--- src/rtl/mod12_cnt_sched_pkg.sv ---
// Shared definitions for the mod-12 counter scheduler: command opcodes,
// scheduler FSM states and the counter's top value.
package mod12_cnt_sched_pkg;

    typedef enum logic [1:0] {
        OP_LOAD = 2'b00,
        OP_UP   = 2'b01,
        OP_DOWN = 2'b10,
        OP_RSVD = 2'b11
    } op_e;

    typedef enum logic [1:0] {
        IDLE = 2'b00,
        EXEC = 2'b01,
        RESP = 2'b10
    } state_e;

    localparam logic [3:0] MOD12_MAX = 4'd11;

endpackage

--- src/rtl/mod12_counter.sv ---
// Mod-12 up/down counter with a synchronous parallel load.
// load_i has priority over counting; mode_i=1 counts up and mode_i=0 counts down.
module mod12_counter
    import mod12_cnt_sched_pkg::*;
(
    input  logic       clk,
    input  logic       rst,
    input  logic       load_i,
    input  logic       mode_i,
    input  logic [3:0] datain_i,
    output logic [3:0] count_o
);

    logic [3:0] count_q;
    logic [3:0] count_d;

    // NOTE: count_d is assigned first, so no path leaves it unassigned and no latch is inferred.
    always_comb begin
        count_d = count_q;
        if (load_i) begin
            count_d = datain_i;
        end else if (mode_i) begin
            count_d = (count_q == MOD12_MAX) ? 4'd0 : count_q + 4'd1;
        end else begin
            count_d = (count_q == 4'd0) ? MOD12_MAX : count_q - 4'd1;
        end
    end

    // NOTE: state registers use non-blocking assignments, so every flop samples pre-edge values.
    always_ff @(posedge clk) begin
        if (rst) begin
            count_q <= 4'd0;
        end else begin
            count_q <= count_d;
        end
    end

    assign count_o = count_q;

endmodule

--- src/rtl/mod12_cnt_sched.sv ---
// Two-requester round-robin command scheduler that owns a single mod-12 counter.
// Each command is accepted in IDLE, is executed in EXEC and is answered with a one-cycle RESP pulse.
module mod12_cnt_sched
    import mod12_cnt_sched_pkg::*;
(
    input  logic       clk,
    input  logic       rst,
    input  logic       req0_valid,
    input  logic [1:0] req0_op,
    input  logic [3:0] req0_arg,
    output logic       req0_ready,
    input  logic       req1_valid,
    input  logic [1:0] req1_op,
    input  logic [3:0] req1_arg,
    output logic       req1_ready,
    output logic       rsp_valid,
    output logic       rsp_id,
    output logic [3:0] rsp_count,
    output logic       rsp_err,
    output logic       busy,
    output logic [3:0] count
);

    state_e     state_q;
    op_e        cmd_op_q;
    logic [3:0] cmd_arg_q;
    logic [3:0] rem_q;
    logic       cmd_id_q;
    logic       last_grant_q;
    logic       rsp_valid_q;
    logic       rsp_id_q;
    logic       rsp_err_q;

    logic       any_valid;
    logic       grant_id;
    logic       accept;
    op_e        sel_op;
    logic [3:0] sel_arg;
    logic       sel_err;
    logic       sel_noop;

    logic       ctr_load;
    logic       ctr_mode;
    logic [3:0] ctr_datain;
    logic [3:0] count_w;

    // On contention the requester not granted last wins; a lone requester always wins.
    assign any_valid = req0_valid | req1_valid;
    assign grant_id  = (req0_valid & req1_valid) ? ~last_grant_q : req1_valid;
    assign accept    = (state_q == IDLE) & any_valid & ~rst;

    assign req0_ready = accept & ~grant_id;
    assign req1_ready = accept & grant_id;

    assign sel_op   = op_e'(grant_id ? req1_op : req0_op);
    assign sel_arg  = grant_id ? req1_arg : req0_arg;
    assign sel_err  = (sel_op == OP_RSVD) || ((sel_op == OP_LOAD) && (sel_arg > MOD12_MAX));
    assign sel_noop = ((sel_op == OP_UP) || (sel_op == OP_DOWN)) && (sel_arg == 4'd0);

    // The counter holds by reloading itself; it only loads arg in EXEC, where arg is known to be < 12.
    always_comb begin
        ctr_load   = 1'b1;
        ctr_mode   = 1'b0;
        ctr_datain = count_w;
        if (state_q == EXEC) begin
            if (cmd_op_q == OP_LOAD) begin
                ctr_datain = cmd_arg_q;
            end else begin
                ctr_load = 1'b0;
                ctr_mode = (cmd_op_q == OP_UP);
            end
        end
    end

    always_ff @(posedge clk) begin
        if (rst) begin
            state_q      <= IDLE;
            cmd_op_q     <= OP_LOAD;
            cmd_arg_q    <= 4'd0;
            rem_q        <= 4'd0;
            cmd_id_q     <= 1'b0;
            last_grant_q <= 1'b1;
            rsp_valid_q  <= 1'b0;
            rsp_id_q     <= 1'b0;
            rsp_err_q    <= 1'b0;
        end else begin
            case (state_q)
                IDLE: begin
                    if (accept) begin
                        last_grant_q <= grant_id;
                        cmd_op_q     <= sel_op;
                        cmd_arg_q    <= sel_arg;
                        cmd_id_q     <= grant_id;
                        rem_q        <= (sel_op == OP_LOAD) ? 4'd1 : sel_arg;
                        if (sel_err || sel_noop) begin
                            state_q     <= RESP;
                            rsp_valid_q <= 1'b1;
                            rsp_id_q    <= grant_id;
                            rsp_err_q   <= sel_err;
                        end else begin
                            state_q <= EXEC;
                        end
                    end
                end
                EXEC: begin
                    rem_q <= rem_q - 4'd1;
                    if (rem_q == 4'd1) begin
                        state_q     <= RESP;
                        rsp_valid_q <= 1'b1;
                        rsp_id_q    <= cmd_id_q;
                        rsp_err_q   <= 1'b0;
                    end
                end
                RESP: begin
                    state_q     <= IDLE;
                    rsp_valid_q <= 1'b0;
                    rsp_id_q    <= 1'b0;
                    rsp_err_q   <= 1'b0;
                end
                default: begin
                    state_q <= IDLE;
                end
            endcase
        end
    end

    mod12_counter u_counter (
        .clk      (clk),
        .rst      (rst),
        .load_i   (ctr_load),
        .mode_i   (ctr_mode),
        .datain_i (ctr_datain),
        .count_o  (count_w)
    );

    assign count     = count_w;
    assign busy      = (state_q != IDLE);
    assign rsp_valid = rsp_valid_q;
    assign rsp_id    = rsp_id_q;
    assign rsp_err   = rsp_err_q;
    assign rsp_count = rsp_valid_q ? count_w : 4'd0;

endmodule

--- config.mk ---
export PLATFORM = asap7
export DESIGN_NAME = mod12_cnt_sched
export DESIGN_NICKNAME = d
export VERILOG_FILES = /design/src/rtl/mod12_cnt_sched_pkg.sv /design/src/rtl/mod12_counter.sv /design/src/rtl/mod12_cnt_sched.sv
export SDC_FILE = /design/constraint.sdc
export NUM_CORES = 1
export LEC_CHECK = 0
export BUFFER_PORTS_ARGS = -buffer_cell BUFx4_ASAP7_75t_R
export CORE_UTILIZATION = 45
export CORNER = TC
export CTS_CLUSTER_SIZE = 40
export DETAILED_ROUTE_END_ITERATION = 16
export PLACE_DENSITY_LB_ADDON = 0.05
export RECOVER_POWER = 50
export SYNTH_ARGS = -nofsm -noshare
export SYNTH_HDL_FRONTEND = slang
export SYNTH_HIERARCHICAL = 1
export SYNTH_MINIMUM_KEEP_SIZE = 0
export SYNTH_SLANG_ARGS = --single-unit
--- constraint.sdc ---
# times in ps, capacitances in fF
create_clock -name clk -period 587 [get_ports clk]
set_clock_uncertainty 15 [all_clocks]
set_input_delay 88.05 -clock clk [delete_from_list [all_inputs] [get_ports clk]]
set_output_delay 88.05 -clock clk [all_outputs]
set_load 0.5 [all_outputs]
### Word level (Yosys, flattened, before mapping)

Cells that the tools add are included.

| cells by class | value |
|---|---|
| magnitude comparators | 1 |
| reductions and logical operators | 18 |
| bitwise logic cells | 9 |
| add/subtract/negate cells | 3 |
| equality and inequality tests | 13 |
| multiplexer cells | 33 |

Operator list:

| operator | count |
|---|---|
| $mux W4 | 10 |
| $mux W1 | 14 |
| $pmux W1 S3 | 3 |
| $logic_not A4 Y1 | 2 |
| $mux W2 | 4 |
| $ne A2 B1 Y1 const B | 4 |
| $pmux W4 S2 | 1 |
| $reduce_and A2 Y1 | 4 |
| $sub A4 B1 Y4 const B | 2 |
| $eq A2 B1 Y1 const B | 3 |
| $eq A2 B2 Y1 const B | 3 |
| $logic_not A2 Y1 | 3 |
| $and A1 B1 Y1 | 5 |
| $add A4 B1 Y4 const B | 1 |
| $eq A4 B1 Y1 const B | 1 |
| $eq A4 B4 Y1 const B | 1 |
| $gt A4 B4 Y1 const B | 1 |
| $pmux W2 S2 | 1 |
| $reduce_and A4 Y1 | 1 |
| $reduce_bool A2 Y1 | 2 |
| $logic_or A1 B1 Y1 | 3 |
| $not A1 Y1 | 3 |
| $reduce_bool A3 Y1 | 1 |
| $logic_and A1 B1 Y1 | 2 |
| 2 further kinds | 2 |

| storage, ports and cells | value |
|---|---|
| word-level logic and storage cells | 87 |
| output and inout port bits | 14 |
| bits in registers | 21 |

### Depth between registers and ports, before layout

Gate-level depths: netlist (run 1).

| logic depth | value |
|---|---|
| depth in word-level cells | 10 |
| mapped depth | 9 |
| depth with buffers taken out | 8 |

### By module

Netlist (run 1), hierarchy kept.

By module, submodules not included:

| module | instances | cells an instance | sequential area each (µm²) | area each (µm²) |
|---|---|---|---|---|
| mod12_cnt_sched | 1 | 136 | 4.957 | 15.951 |
| mod12_counter | 1 | 35 | 1.166 | 4.082 |

### Worst setup path before layout (run 1)

Ideal clock, no wire load.

| timing path | value |
|---|---|
| path kind | in2out |
| start | input port rst |
| end | output port req0_ready |
| data required time | 484.0 ps |
| setup slack | 271.9 ps |
| arrival | 212.1 ps |
| stages on the path | 5 |
| cell sequence | BUFx3 -> INVx1 -> AND3x1 -> BUFx2 -> AND2x2 |

| on the way | value |
|---|---|
| longest elaborated chain between the ends | 3 |

RTL lines:

| what | RTL line | source |
|---|---|---|
| from (decl) | mod12_cnt_sched.sv:7 | `input logic rst,` |
| $not A1 Y1 | mod12_cnt_sched.sv:50 | `assign accept = (state_q == IDLE) & any_valid & ~rst;` |
| $and A1 B1 Y1 | mod12_cnt_sched.sv:50 |  |
| $and A1 B1 Y1 | mod12_cnt_sched.sv:52 | `assign req0_ready = accept & ~grant_id;` |
| to (decl) | mod12_cnt_sched.sv:11 | `output logic req0_ready,` |

No other way between the ends.

### Worst setup path after layout (run 1)

| timing path | value |
|---|---|
| start | register state_q[1] |
| end | output port req0_ready |

| on the way | value |
|---|---|
| longest elaborated chain between the ends | 4 |

RTL lines:

| what | RTL line | source |
|---|---|---|
| from (decl) | mod12_cnt_sched.sv:24 | `state_e state_q;` |
| from (signal assigned) | mod12_cnt_sched.sv:77 | `state_q <= IDLE;` |
| from (signal assigned) | mod12_cnt_sched.sv:96 | `state_q <= RESP;` |
| from (signal assigned) | mod12_cnt_sched.sv:101 | `state_q <= EXEC;` |
| $logic_not A2 Y1 | mod12_cnt_sched.sv:50 |  |
| $and A1 B1 Y1 (2 in series) | mod12_cnt_sched.sv:50 |  |
| $and A1 B1 Y1 | mod12_cnt_sched.sv:52 |  |

No other way between the ends.

==> flow_summary.toml, run 1 <==
[status]
status = "completed"

[sta]
rsz0062_at_grt = "false"
max_freq_mhz = 2550
whs_ps = 42.00
period_minus_slack_ps = 392.2
slew_violations = 0
fin_crit_sh_pct = 66.82
hold_violations = 0
slew_headroom_pct = 74.88
setup_violations = 0
worstMarginPinSlew_ps = 80.37
finalSetupTns_ps = 0

[layout]
n_antenna_cell = 0
drive_gt1_share_pct = 33.33
synthToLayoutAreaGrowth_pct = 20.52
nFillCells = 249
multiInputGateArea_um2 = 11.96
finalNetCount = 215
regArea_um2 = 6.124

[power_and_ir_drop]
power_leakage_nw = 21.15
swShare_pct = 34.73
p_int_w = 0.0001078
pwr-share-comb_pct = 43.0
ir_worst_vdd_uv = 1218
seqPwrFrac_pct = 41.1
p_switching_w = 0.00005738
clkPwrFrac_pct = 15.9
p_per_area_nw_per_um2 = 6842

[clock_tree]
postCtsSetupBuffers = 0
root_buffer = "BUFx2"
clkLatencyLatePin_ps = 49
cts_buffers = 3
clk_pin_slew_ps = 40
hold_buffers = 0
cts_resized = 0
cts_tree = "built"
htreeDepth = 1
clock_sinks = 21
cts_buffer_depth = 2

[synthesis]
synth_top_area_share_pct = 30.57
syn_area_um2 = 20.03
synth_cells = 171
synth_seq_cells = 21
synth_area_leaders = "DFFHQNx1, AO21x1, AND2x2, INVx1, NOR2x1"
synth_cell_types = 30
avgSynthCellArea_um2 = 0.1172
ys_seq_area_share_pct = 30.57
syn-num-nets = 187
ys_warn_count = 33
yosysTopAreaCell = "DFFHQNx1"

[die]
die_h_um = 8.672
dieArea_um2 = 75.20
core_area_um2 = 43.04
start_util_pct = 46.55
ios = 30
die_x_um = 8.672
rows = 24

[placement]
io_buffers = 29
gp_congestion = 0.4879
hpwlAfterDp_um = 330.2

[worst_setup_path]
cpMostUsedCell = "AND2x2"
cp.arrival_ps = 289
crit_slowest_cell = "DFFHQNx1"
cp_data_required_time_ps = 484
r2r_slack_ps = 264
rr_endpoint = "u_counter/count_o[2]"
path_class = "reg2out"
slowest_delay_ps = 83
end_kind = "primary output"
r2r_cells = 8
worst_setup_path_start_kind = "flip-flop"
r2r-start = "state_q[0]"
path_max_fanout = 12
worstPathCellList = "AND2x2 -> AND3x1 -> AND2x2 -> BUFx4"

[min_path]
hold_end = "rsp_id"
min-delay-start = "rsp_id"
hold_depth = 1
min_path_type = "reg2reg"

[global_route]
grt_pass1_wl_um = 648
use_m2_pct = 14.84
grtUsageTotal_pct = 6.579
grt_max_degree = 13
grt_util_m4_pct = 3.133
top_usage_layer = "M2"
grt_pass1_vias = 1448
gr-total-overflow = 0
use_m3_pct = 12.09

[route]
firstDrtPassIters = 2
drtAntennaViolNets = 0
avgViaCountPerCell = 6.350
route.detailed.drc = 0
postRouteWirelength_um = 396
vias = 1562
routedWlPerCell_um = 1.610
drt-initial-drc-count = 13

[run]
maxCapViolations = 0
## routing by layer
| metal | up-vias | wire, um |
|---|---|---|
| M7 | - | 0 |
| M6 | 0 | 0 |
| M5 | 0 | 9 |
| M4 | 11 | 39 |
| M3 | 74 | 181 |
| M2 | 827 | 166 |
| M1 | 650 | - |
## worst max-delay path by stage
stage | from | endpoint | slack (ps) | depth (start not counted)
2_1_floorplan | rst | req0_ready | 272 | 5
3_3_place_gp | rst | req0_ready | 224 | 5
3_5_place_dp | rst | req0_ready | 221 | 5
4_1_cts | state_q[1] | req0_ready | 202 | 4
5_1_grt | state_q[1] | req0_ready | 186 | 4
6_report | state_q[1] | req0_ready | 195 | 4
## final cells by class
cell class	instances	share of cell area, %
well taps	48	5.797
clock buffers	4	1.751
inverters	29	5.314
multi-input cells	115	49.52
repair buffers	29	12.26
flip-flops and latches	21	25.36
## cell usage in the layout, fill, tap and decap left out
master / count
BUFx10: 1
DFFHQNx1: 21
AND4x1: 4
OA21x2: 4
OAI21x1: 2
XOR2x2: 1
OA31x2: 1
AO22x1: 6
OR5x1: 1
OA211x2: 5
BUFx4: 29
BUFx2: 3
AOI21x1: 8
AO32x1: 7
XNOR2x2: 1
AND2x2: 16
AO21x1: 17
AND3x1: 5
OR3x1: 6
AO221x1: 1
AO21x2: 2
INVx2: 1
OR2x2: 2
OR4x1: 3
NOR2x1: 12
NAND2x1: 6
AOI211x1: 5
INVx1: 28
## synth_stat cells
cell and number:
BUFx2 3, AO21x2 2, AND2x4 1, INVx3 2, OA21x2 4, AO221x1 1
OA31x2 1, OAI21x1 2, AND2x2 15, AND3x1 5, AO22x1 6, OA211x2 5
XNOR2x2 1, OR4x1 3, XOR2x2 1, OR2x2 2, OR3x1 6, DFFHQNx1 21
BUFx6f 1, BUFx3 2, AOI21x1 8, NOR2x1 12, OR5x1 1, AND4x1 4
AO32x1 7, INVx2 2, AOI211x1 5, AO21x1 17, NAND2x1 6, INVx1 25
## metrics by stage
stage	utilization, %	instances	area [um^2]	setup WS, ps	total power, W
3_5_place_dp	55.42	242	23.85	221.5	0.0001425
3_3_place_gp	55.42	242	23.85	224.2	0.0001419
6_report	56.10	246	24.14	194.8	0.0001652
2_1_floorplan	-	171	20.03	271.9	0.0001263
4_1_cts	56.40	246	24.28	202.5	0.0001666
5_1_grt	56.10	246	24.14	185.7	0.0001704
## registers in the layout, summed over array words and instances, names as in the netlist
signal,cells
cmd_arg_q,4
rem_q,4
u_counter/count_o,4
cmd_op_q,2
state_q,2
cmd_id_q,1
last_grant_q,1
rsp_err,1
rsp_id,1
rsp_valid,1
## power by group through the flow
| stage | registers [W] | logic [W] | clock network [W] |
|---|---|---|---|
| global placement | 0.0000705 | 0.0000715 | 0 |
| finish | 0.0000678 | 0.0000711 | 0.0000263 |
| floorplan | 0.0000686 | 0.0000577 | 0 |
| CTS | 0.0000685 | 0.0000721 | 0.0000260 |
| global route | 0.0000685 | 0.0000747 | 0.0000272 |
| detailed placement | 0.0000706 | 0.0000719 | 0 |
## cells by family after synthesis
family          Yosys count  share of synthesized area [%]
compound gates           58                          33.41
simple gates             55                          24.96
buf+inv                  35                          9.461
flops                    21                          30.57
xor+xnor                  2                          1.601
## worst max-delay path, delay by kind of cell (launching register included)
kind	cells	cell delay, ps
buffers and inverters	1	24
flip-flops	1	83
AND/OR/NAND/NOR	3	129
Note: power is estimated with default switching activity, not from simulation.
==> run 2: changes to the inputs <==
==> constraint.sdc (replaced) <==
# times in ps, capacitances in fF
create_clock -name clk -period 370 [get_ports clk]
set_clock_uncertainty 15 [all_clocks]
set_input_delay 55.5 -clock clk [delete_from_list [all_inputs] [get_ports clk]]
set_output_delay 55.5 -clock clk [all_outputs]
set_load 0.5 [all_outputs]
==> run 2 against run 1 <==
Worst setup slack worse by 180 ps. Highest routed layer unchanged. Global-route usage increased by 0.32 points. Non-clock buffer count unchanged. Flip-flop and latch count unchanged. Largest power group unchanged. Count of clock-buffer cells in the layout unchanged. Critical path type unchanged.
==> flow_summary.toml, run 2 (synthesized netlist as in run 1, its figures left out) <==
[route]
avgViaCountPerCell = 6.443
routedWlPerCell_um = 1.610
vias = 1585
drt-initial-drc-count = 23
route.detailed.drc = 0
drtAntennaViolNets = 0
dr_wl_m4_um = 47
postRouteWirelength_um = 396
m2_length_um = 161
wl_m3_um = 183
firstDrtPassIters = 2

[die]
core_area_um2 = 43.04
die_x_um = 8.672
start_util_pct = 46.55
die_h_um = 8.672
ios = 30
dieArea_um2 = 75.20
rows = 24

[sta]
setup_violations = 0
setup_ws_ps = 16.30
rsz0062_at_grt = "false"
fin_crit_sh_pct = 95.59
worstMarginPinSlew_ps = 80.54
period_minus_slack_ps = 353.7
max_freq_mhz = 2827
hold_violations = 0
finalSetupTns_ps = 0
slew_headroom_pct = 74.83
slew_violations = 0

[worst_setup_path]
end_kind = "primary output"
path_class = "reg2out"
cp.arrival_ps = 283
r2r_slack_ps = 48
r2r_cells = 7
worst_setup_path_start_kind = "flip-flop"
r2r-start = "state_q[0]"
rr_endpoint = "u_counter/count_o[2]"
path_max_fanout = 12
cp_data_required_time_ps = 300

[min_path]
min_path_type = "in2reg"
min-delay-start = "rst"
hold_end = "rem_q[0]"
hold_depth = 2

[placement]
io_buffers = 29
gp_congestion = 0.4932
pre_cts_ws_ps = 44.58
hpwlAfterDp_um = 324.3
dp_cells = 242

[global_route]
grt_pass1_vias = 1515
grtUsageTotal_pct = 6.904
grt_max_degree = 13
gr-total-overflow = 0
grt_pass1_wl_um = 685

[run]
maxCapViolations = 0

[clock_tree]
root_buffer = "BUFx2"
cts_buffers = 3
clkLatencyLatePin_ps = 47
htreeDepth = 1
clk_pin_slew_ps = 37
hold_buffers = 0
cts_buffer_depth = 2
clock_sinks = 21
cts_tree = "built"
postCtsSetupBuffers = 0
cts_resized = 0

[power_and_ir_drop]
power_leakage_nw = 21.00
ir_worst_vdd_uv = 1796
seqPwrFrac_pct = 42.7
clkPwrFrac_pct = 12.4
swShare_pct = 35.41
p_per_area_nw_per_um2 = 10510
pwr-share-comb_pct = 44.9
total_power_w = 0.0002529
p_int_w = 0.0001633
p_switching_w = 0.00008955

[layout]
finalNetCount = 215
synthToLayoutAreaGrowth_pct = 20.16
postLayoutCoreUtil_pct = 55.93
layout_common_cells = "BUFx4, INVx1, DFFHQNx1"
layout_commonest_cell = "BUFx4"
fin_cells = 246
n_antenna_cell = 0
drive_gt1_share_pct = 33.33

[status]
status = "completed"
run 2: changes by cell type in the layout (fill, tap and decap cells not counted):
| cell | delta |
|---|---|
| BUFx2 | +1 |
| BUFx10 | -1 |
| AND2x2 | -1 |
| AND2x4 | +1 |
run 2: final cells by class:
type                            instances  area, um^2
Fill cell                             243       18.97
Multi-Input combinational cell        115       12.01
Sequential cell                        21       6.124
Timing Repair Buffer                   29       2.960
Tap cell                               48       1.400
Inverter                               29       1.283
Clock buffer                            4      0.2916
run 2: layer usage:
layer | part of all wire (%) | vias up | track usage [%]
M4 | 12 | 8 | 2.917
M1 | - | 650 | -
M7 | 0 | - | 0
M3 | 46 | 98 | 13.47
M5 | 0.76 | 0 | 1.188
M6 | 0 | 0 | 0
M2 | 41 | 829 | 15.87
run 2: power by group through the flow:
| stage | Sequential (W) | Combinational [W] | Clock [W] |
|---|---|---|---|
| global placement | 0.000112 | 0.000113 | 0 |
| finish | 0.000108 | 0.000114 | 0.0000314 |
| CTS | 0.000109 | 0.000114 | 0.0000314 |
| global route | 0.000109 | 0.000120 | 0.0000331 |
| floorplan | 0.000109 | 0.0000915 | 0 |
| detailed placement | 0.000112 | 0.000114 | 0 |
run 2: worst max path at each step:
stage                from                    to  slack (ps)  depth (start not counted)
2_1_floorplan  state_q[0]  u_counter/count_o[3]          72                          9
3_3_place_gp          rst                rsp_id          44                          7
3_5_place_dp          rst                rsp_id          45                          7
4_1_cts        state_q[1]            req0_ready          19                          4
5_1_grt        state_q[1]            req0_ready           8                          4
6_report       state_q[1]            req0_ready          16                          4
run 2: stage by stage:
stage,hold WS [ps],instance area (um^2)
3_3_place_gp,43.57,23.85
2_1_floorplan,37.66,20.03
3_5_place_dp,43.68,23.85
4_1_cts,15.90,24.14
6_report,15.69,24.07
5_1_grt,16.46,24.07
run 2: worst max-delay path, cell delays in order (launching register included):
cell	delay, ps
DFFHQNx1	85
AND2x4	32
AND3x1	56
AND2x2	34
BUFx4	25
